<file path="src/rtl/tmr_voter_pipe_pkg.sv">
// Shared types and code constants for the registered triple-copy voter.
package tmr_voter_pipe_pkg;

    typedef logic [1:0] code_t;

    localparam code_t CODE_ODD0  = 2'b00;
    localparam code_t CODE_ODD1  = 2'b01;
    localparam code_t CODE_ODD2  = 2'b10;
    localparam code_t CODE_AGREE = 2'b11;

endpackage

</file>
<file path="src/rtl/tmr_copy_stats.sv">
// Per-copy health tracking: saturating disagreement count, consecutive-disagreement
// run length and a sticky fault flag once the run reaches PERSIST.
module tmr_copy_stats
    import tmr_voter_pipe_pkg::*;
#(
    parameter int CNT_W   = 8,
    parameter int PERSIST = 4
) (
    input  logic             clk,
    input  logic             rst_n,
    input  logic             valid,
    input  logic             dis,
    input  logic             clr,
    output logic [CNT_W-1:0] err_cnt,
    output logic             fault
);

    localparam logic [CNT_W-1:0] CNT_MAX   = {CNT_W{1'b1}};
    localparam logic [CNT_W-1:0] PERSIST_C = CNT_W'(PERSIST);

    logic [CNT_W-1:0] run;
    logic [CNT_W-1:0] run_nxt;

    always_comb begin
        run_nxt = '0;
        if (dis) begin
            run_nxt = (run == CNT_MAX) ? run : run + 1'b1;
        end
    end

    always_ff @(posedge clk or negedge rst_n) begin
        if (!rst_n) begin
            err_cnt <= '0;
            run     <= '0;
            fault   <= 1'b0;
        end else if (clr) begin
            err_cnt <= '0;
            run     <= '0;
            fault   <= 1'b0;
        end else if (valid) begin
            run <= run_nxt;
            if (dis && err_cnt != CNT_MAX) begin
                err_cnt <= err_cnt + 1'b1;
            end
            if (run_nxt == PERSIST_C) begin
                fault <= 1'b1;
            end
        end
    end

endmodule

</file>
<file path="src/rtl/tmr_voter_pipe.sv">
// Registered bitwise majority voter over three copies, with odd-copy classification
// and per-copy disagreement statistics.
module tmr_voter_pipe
    import tmr_voter_pipe_pkg::*;
#(
    parameter int WIDTH   = 8,
    parameter int CNT_W   = 8,
    parameter int PERSIST = 4
) (
    input  logic             clk,
    input  logic             rst_n,
    input  logic             in_valid,
    input  logic [WIDTH-1:0] in_c0,
    input  logic [WIDTH-1:0] in_c1,
    input  logic [WIDTH-1:0] in_c2,
    input  logic             clr,
    output logic             out_valid,
    output logic [WIDTH-1:0] out_data,
    output logic [1:0]       out_code,
    output logic             out_multi,
    output logic [CNT_W-1:0] err_cnt0,
    output logic [CNT_W-1:0] err_cnt1,
    output logic [CNT_W-1:0] err_cnt2,
    output logic [2:0]       fault
);

    logic [WIDTH-1:0] odd0, odd1, odd2;
    logic [WIDTH-1:0] maj;
    logic [2:0]       dis;
    code_t            code_nxt;
    logic             multi_nxt;

    // A copy is odd at a bit when it differs from both others there.
    assign odd0 = (in_c0 ^ in_c1) & (in_c0 ^ in_c2);
    assign odd1 = (in_c1 ^ in_c0) & (in_c1 ^ in_c2);
    assign odd2 = (in_c2 ^ in_c0) & (in_c2 ^ in_c1);
    assign maj  = (in_c0 & in_c1) | (in_c0 & in_c2) | (in_c1 & in_c2);
    assign dis  = {|odd2, |odd1, |odd0};

    always_comb begin
        code_nxt  = CODE_AGREE;
        multi_nxt = 1'b0;
        if (dis[0]) begin
            code_nxt = CODE_ODD0;
        end else if (dis[1]) begin
            code_nxt = CODE_ODD1;
        end else if (dis[2]) begin
            code_nxt = CODE_ODD2;
        end
        multi_nxt = (dis[0] & dis[1]) | (dis[0] & dis[2]) | (dis[1] & dis[2]);
    end

    always_ff @(posedge clk or negedge rst_n) begin
        if (!rst_n) begin
            out_valid <= 1'b0;
            out_data  <= '0;
            out_code  <= CODE_AGREE;
            out_multi <= 1'b0;
        end else begin
            out_valid <= in_valid;
            if (in_valid) begin
                out_data  <= maj;
                out_code  <= code_nxt;
                out_multi <= multi_nxt;
            end
        end
    end

    tmr_copy_stats #(.CNT_W(CNT_W), .PERSIST(PERSIST)) u_stats0 (
        .clk     (clk),
        .rst_n   (rst_n),
        .valid   (in_valid),
        .dis     (dis[0]),
        .clr     (clr),
        .err_cnt (err_cnt0),
        .fault   (fault[0])
    );

    tmr_copy_stats #(.CNT_W(CNT_W), .PERSIST(PERSIST)) u_stats1 (
        .clk     (clk),
        .rst_n   (rst_n),
        .valid   (in_valid),
        .dis     (dis[1]),
        .clr     (clr),
        .err_cnt (err_cnt1),
        .fault   (fault[1])
    );

    tmr_copy_stats #(.CNT_W(CNT_W), .PERSIST(PERSIST)) u_stats2 (
        .clk     (clk),
        .rst_n   (rst_n),
        .valid   (in_valid),
        .dis     (dis[2]),
        .clr     (clr),
        .err_cnt (err_cnt2),
        .fault   (fault[2])
    );

endmodule

</file>
<file path="config.mk">
export PLATFORM = ihp-sg13g2
export DESIGN_NAME = tmr_voter_pipe
export DESIGN_NICKNAME = d
export VERILOG_FILES = /design/src/rtl/tmr_voter_pipe_pkg.sv /design/src/rtl/tmr_copy_stats.sv /design/src/rtl/tmr_voter_pipe.sv
export SDC_FILE = /design/constraint.sdc
export NUM_CORES = 1
export LEC_CHECK = 0
export ABC_CLOCK_PERIOD_IN_PS = 1400
export CAP_MARGIN = 40
export CORE_MARGIN = 22
export CORE_UTILIZATION = 63
export CTS_CLUSTER_DIAMETER = 80
export DETAILED_ROUTE_END_ITERATION = 7
export DONT_BUFFER_PORTS = 1
export GPL_ROUTABILITY_DRIVEN = 0
export PLACE_DENSITY_LB_ADDON = 0.25
export SKIP_CTS_REPAIR_TIMING = 1
export SYNTH_ARGS = -nofsm -noshare
export SYNTH_HDL_FRONTEND = slang
export SYNTH_SLANG_ARGS = --single-unit
</file>
<file path="constraint.sdc">
create_clock -name clk -period 1.4 [get_ports clk]
set_clock_uncertainty 0.05 [all_clocks]
set_input_delay 0.14 -clock clk [delete_from_list [all_inputs] [get_ports clk]]
set_output_delay 0.14 -clock clk [all_outputs]
set_load 0.005 [all_outputs]
</file>
==> run_results.csv, run 1 <==
group,metric,value,unit
outcome,outcome,"complete, but fails checks",
outcome,failed_checks,"negative hold slack, max-fanout violations",
synthesis,synth_seq_cells,63,
placement,port_buffers,0,
layout,final_nets,511,
global_routing,grt_max_degree,64,
critical_path,critPathRequiredTime,1.56,ns
synthesis,syn_inst,429,
timing,drv_fanout,3,
critical_path,crit_path_end_kind,"flop",
critical_path,crit_top_cell,"nand3_1",
placement,dpl_cell_area,0.006632,sq mm
layout,fin_area,0.007664,sq mm
power,p_sw_share,16.67,%
synthesis,netlist-cell-type-count,33,
cts,cts_max_level,4,
layout,syn2layout_area_growth,14.29,%
drt,drt-wirelength-per-cell,27.46,um
timing,post-route-period-util,94.09,%
cts,clock-root-buffer,"buf_4",
drt,routed_wl,13230,um
layout,layout_commonest_cell,"o21ai_1",
drt,dr_wl_metal3,5486,um
cts,clock_path_buffers,2,
cts,numClockSinks,63,
drt,drt_iter0_markers,184,
synthesis,synth_fp_nets,457,
floorplan,nWellTaps,0,
timing,setup_viol,0,
timing,post-route-min-period,1.317,ns
critical_path,slowest_delay,0.23,ns
run,cap_violations,0,
placement,dp.cells,427,
critical_path,path_cells,"and4_1, and3_1, nand3_1, nand3_1, or3_1, a21oi_1",
global_routing,antenna_found_initial,0,
layout,mostFrequentLayoutCells,"o21ai_1, dfrbpq_1, dlygate4sd3_1, inv_1, a21oi_1",
drt,metal4WireLength,425,um
floorplan,pin_count,67,
timing,drv_slew,0,
floorplan,coreArea,0.01048,sq mm
synthesis,synth_area_per_cell,15.63,sq um
timing,hold_violations,17,
power,powerDensity,553.3,mW/mm^2
power,seqPwrFrac,60.0,%
layout,drive_above_1_share,7.054,%
timing,max_slew_margin,87.98,%
global_routing,grt_pass1_vias,3044,
drt,ant_nets,0,
power,combinationalPowerShare,7.9,%
floorplan,rows,27,
cts,cts_tree,"built",
hold_path,hold_class,"in2reg",
critical_path,reg2reg_slack,0.08,ns
global_routing,grt_overflow,0,
timing,fmax,759.1,MHz
floorplan,die_h,147.2,um
power,power,4.240,mW
cts,cts_buffers,17,
layout,fillerInstances,443,
timing,hold_ws,-0.1902,ns
power,cellLeakagePower,232.4,nW
critical_path,critPathBufInv,0,
hold_path,worstHoldPathCells,1,
global_routing,grtUsageTotal,7.929,%
critical_path,worstSetupPathType,"reg2reg",
critical_path,crit_path_max_fanout,6,
synthesis,synth_seq_area_share,46.02,%
critical_path,reg2reg_depth,6,
critical_path,rr_startpoint,"u_stats2.err_cnt[2]",
drt,via_count,3306,
layout,instances_no_fill,482,
power,switchingPower,0.7067,mW
drt,drtPass1Iterations,4,
hold_path,hp-start,"clr",
global_routing,grt_pass1_wl,19460,um
floorplan,dieArea,0.02166,sq mm
synthesis,synth-main-ff-cell,"dfrbpq_1",
power,clock_power_share,32.2,%
critical_path,cp_top_family,"simple AND/OR/NAND/NOR gates",
cts,clkTransAtPathRegs,0.03,ns
cts,insertion_delay,0.33,ns
critical_path,cp-start-kind,"flop",
floorplan,start_util,63.97,%
critical_path,cp_slowest_cell,"dfrbpq_1",
critical_path,arrival,1.48,ns
drt,metal2_length,7322,um
layout,antenna-diode-count,0,
synthesis,yosysWarnings,1,
hold_path,worstHoldEndpoint,"u_stats0.err_cnt[2]",
power,p_int,3.533,mW
placement,post-dp-hpwl,9129,um
power,vdd_ir_drop_max,0.008816,V
timing,worst_pin_slew,0.3014,ns
synthesis,synth_area,0.006706,sq mm
floorplan,dieWidth,147.2,um
timing,finalSetupTns,0,ns
drt,vias_per_cell,6.859,
critical_path,r2r_end,"u_stats2.err_cnt[3]",
drt,drc,0,
-- power by group through the flow --
| stage | registers, mW | logic (mW) | clock network [mW] |
|---|---|---|---|
| 2_1_floorplan | 2.56 | 0.203 | 0 |
| 3_3_place_gp | 2.56 | 0.231 | 0 |
| 3_5_place_dp | 2.57 | 0.241 | 0 |
| 4_1_cts | 2.54 | 0.242 | 1.37 |
| 5_1_grt | 2.55 | 0.364 | 1.45 |
| 6_report | 2.54 | 0.333 | 1.36 |
-- state kept, by name (all words and copies together) (netlist names) --
signal / count
out_data: 8
u_stats0.err_cnt: 8
u_stats0.run: 8
u_stats1.err_cnt: 8
u_stats1.run: 8
u_stats2.err_cnt: 8
u_stats2.run: 8
out_code: 2
out_multi: 1
out_valid: 1
u_stats0.fault: 1
u_stats1.fault: 1
u_stats2.fault: 1
-- metrics by stage --
stage                     setup slack [ns]  util, %
after floorplan                     0.2036        -
after global placement              0.1351    63.26
after detailed placement           0.09226    63.26
after CTS                          0.08907    67.05
after global routing             -0.002249    73.10
final                              0.08271    73.10
-- logic make-up (layout without fill, tap and decap cells) --
logic type	count (synthesis)	in the layout	synth area share [%]
AOI/OAI and AO/OA	135	135	20.02
xor gates and xnor gates	3	3	0.6494
buffers and inverters	54	107	6.034
DFF	63	63	46.02
muxes	22	22	6.061
and+or+nand+nor	152	152	21.21
-- synthesized netlist by cell type, types with 8 or more instances --
cell      number  area, sq um
a21o_1        17        215.9
a21oi_1       32        290.3
and2_1         8        72.58
and3_1         8        101.6
buf_1         11        79.83
dfrbpq_1      63         3086
inv_1         32        174.2
mux2_1        18        326.6
nand2_1       25        181.4
nand3_1       21        190.5
nor2_1        29        210.5
nor2b_1       23        208.7
o21ai_1       71        644.1
-- worst max-delay path by stage --
stage,from,endpoint,slack (ns),cells after the start
floorplan,u_stats0.err_cnt[0],u_stats0.err_cnt[5],0.20,7
global placement,in_c1[2],u_stats1.err_cnt[2],0.14,7
detailed placement,u_stats0.err_cnt[2],u_stats0.err_cnt[3],0.09,7
CTS,u_stats2.err_cnt[2],u_stats2.err_cnt[3],0.09,6
global route,u_stats2.run[0],u_stats2.run[2],-0.002,7
finish,u_stats2.err_cnt[2],u_stats2.err_cnt[3],0.08,6
-- cell type report --
cell class | instances | area (sq um) | area share, %
sequential | 63 | 3086 | 40.27
clock buffer | 17 | 391.9 | 5.114
multi-input combinational | 312 | 3215 | 41.95
clock inverter | 1 | 5.443 | 0.07102
inverter | 32 | 174.2 | 2.273
timing repair buffer | 57 | 791.1 | 10.32
-- layer usage --
metal / track usage [%] / part of all wire (%)
Metal5: 0 / 0
Metal4: 0.1080 / 3.2
Metal3: 11.80 / 41
Metal2: 20.95 / 55
Note: power is estimated with default switching activity, not from simulation.
==> inputs of run 2 (changes only) <==
Settings changed: ABC_CLOCK_PERIOD_IN_PS 1400 to 1600, CORE_UTILIZATION 63 to 65, GPL_TIMING_DRIVEN set to 0, SLEW_MARGIN set to 20.
Clock period 1.4 ns to 1.6 ns, I/O delays scaled along.
==> run_results.csv, run 2 (synthesis gave the netlist of run 1 again) <==
group,metric,value,unit
layout,fillerInstances,402,
cts,clkTransAtPathRegs,0.03,ns
drt,metal4WireLength,814,um
timing,hold_violations,0,
critical_path,arrival,1.68,ns
critical_path,critPathRequiredTime,1.77,ns
timing,max_slew_margin,89.04,%
floorplan,pin_count,67,
floorplan,dieWidth,145.6,um
layout,syn2layout_area_growth,12.74,%
floorplan,nWellTaps,0,
cts,cts_buffers,17,
outcome,outcome,"complete, but fails checks",
timing,finalSetupTns,0,ns
timing,drv_fanout,2,
layout,final_nets,510,
floorplan,die_h,145.6,um
floorplan,coreArea,0.009954,sq mm
floorplan,dieArea,0.02119,sq mm
cts,clock_path_buffers,2,
power,vdd_ir_drop_max,0.004775,V
timing,fmax,661.1,MHz
drt,drc,0,
global_routing,grt_max_degree,64,
run,cap_violations,0,
cts,numClockSinks,63,
timing,setup_slack,0.08732,ns
drt,vias_per_cell,7.064,
global_routing,grt_pass1_wl,20350,um
layout,instances_no_fill,481,
critical_path,path_cells,"and4_1, and3_1, and2_1, a221oi_1, buf_4, buf_1, nand3_1, mux2_1",
drt,routed_wl,13870,um
hold_path,hold_class,"in2reg",
outcome,failed_checks,"max-fanout violations",
cts,insertion_delay,0.33,ns
critical_path,slowest_delay,0.25,ns
drt,via_count,3398,
floorplan,start_util,67.37,%
floorplan,rows,26,
layout,seq_area,0.003086,sq mm
layout,fin_util,75.96,%
placement,dp.cells,443,
timing,setup_viol,0,
timing,worst_pin_slew,0.2749,ns
critical_path,cp-start-kind,"flop",
placement,port_buffers,0,
layout,fin_area,0.007561,sq mm
power,power,3.716,mW
drt,drt-wirelength-per-cell,28.84,um
critical_path,worstSetupPathType,"reg2reg",
global_routing,antenna_found_initial,0,
drt,metal2_length,7618,um
drt,ant_nets,0,
critical_path,crit_path_max_fanout,8,
drt,drt_iter0_markers,237,
critical_path,crit_path_end_kind,"flop",
drt,dr_wl_metal3,5378,um
cts,cts_tree,"built",
critical_path,cp_slowest_cell,"dfrbpq_1",
timing,rsz0062_at_grt,"no",
global_routing,grtUsageTotal,8.481,%
layout,drive_above_1_share,8.316,%
global_routing,grt_overflow,0,
layout,layout_commonest_cell,"o21ai_1",
placement,post-dp-hpwl,9831,um
layout,antenna-diode-count,0,
power,cellLeakagePower,203.4,nW
timing,post-route-min-period,1.513,ns
drt,drtPass1Iterations,5,
placement,post-place-ws,0.1152,ns
timing,hold_ws,0.02973,ns
cts,clock-root-buffer,"buf_4",
global_routing,grt_pass1_vias,3098,
placement,dpl_cell_area,0.006808,sq mm
cts,cts_max_level,4,
power,powerDensity,491.5,mW/mm^2
layout,multi_input_area,0.003215,sq mm
layout,mostFrequentLayoutCells,"o21ai_1, dfrbpq_1, inv_1, a21oi_1, nor2_1",
timing,drv_slew,0,
timing,post-route-period-util,94.54,%
## run 2: cell count changes in the layout (fill, tap and decap cells not counted), sizes merged
cell | before | now
dlygate4sd2 | 0 | 1
dlygate4sd3 | 36 | 19
buf | 38 | 53
## run 2: path summary, 6_finish.rpt
| path | startpoint | to | slack [ns] | cells after the start |
|---|---|---|---|---|
| min | in_valid | out_multi | 0.03 | 4 |
| max | u_stats0.err_cnt[0] | u_stats0.err_cnt[5] | 0.09 | 8 |
| max in group asynchronous | rst_n | u_stats2.run[4] | 0.98 | 2 |
| min in group asynchronous | rst_n | out_data[6] | 0.48 | 2 |
| max reg2reg | u_stats0.err_cnt[0] | u_stats0.err_cnt[5] | 0.09 | 8 |
| min reg2reg | u_stats2.fault | u_stats2.fault | 0.23 | 2 |
## run 2: report_power, final
| part | switching [mW] | internal [mW] |
|---|---|---|
| Sequential | 0.0391 | 2.19 |
| Combinational | 0.156 | 0.141 |
| Clock | 0.433 | 0.754 |
| Total | 0.628 | 3.09 |
## run 2: worst max-delay path: cells and delay by family (launching register included)
family / cells / cell delay [ns]
buf+inv: 2 / 0.27
compound gates: 1 / 0.08
mux: 1 / 0.16
simple gates: 4 / 0.58
flops: 1 / 0.25
## run 2: final cells by class
type	instances	area share, %
plain buffers	22	3.048
inverters	32	2.304
clock buffers	17	5.184
flip-flops and latches	63	40.82
multi-input cells	312	42.52
repair buffers	34	6.048
clock inverters	1	0.07199
## run 2: per-layer routing
layer	vias up	global-route usage (%)	part of all wire (%)
Metal3	151	12.12	39
Metal5	-	0	0.43
Metal2	1565	23.06	55
Metal1	1675	-	-
Metal4	7	0.1086	5.9
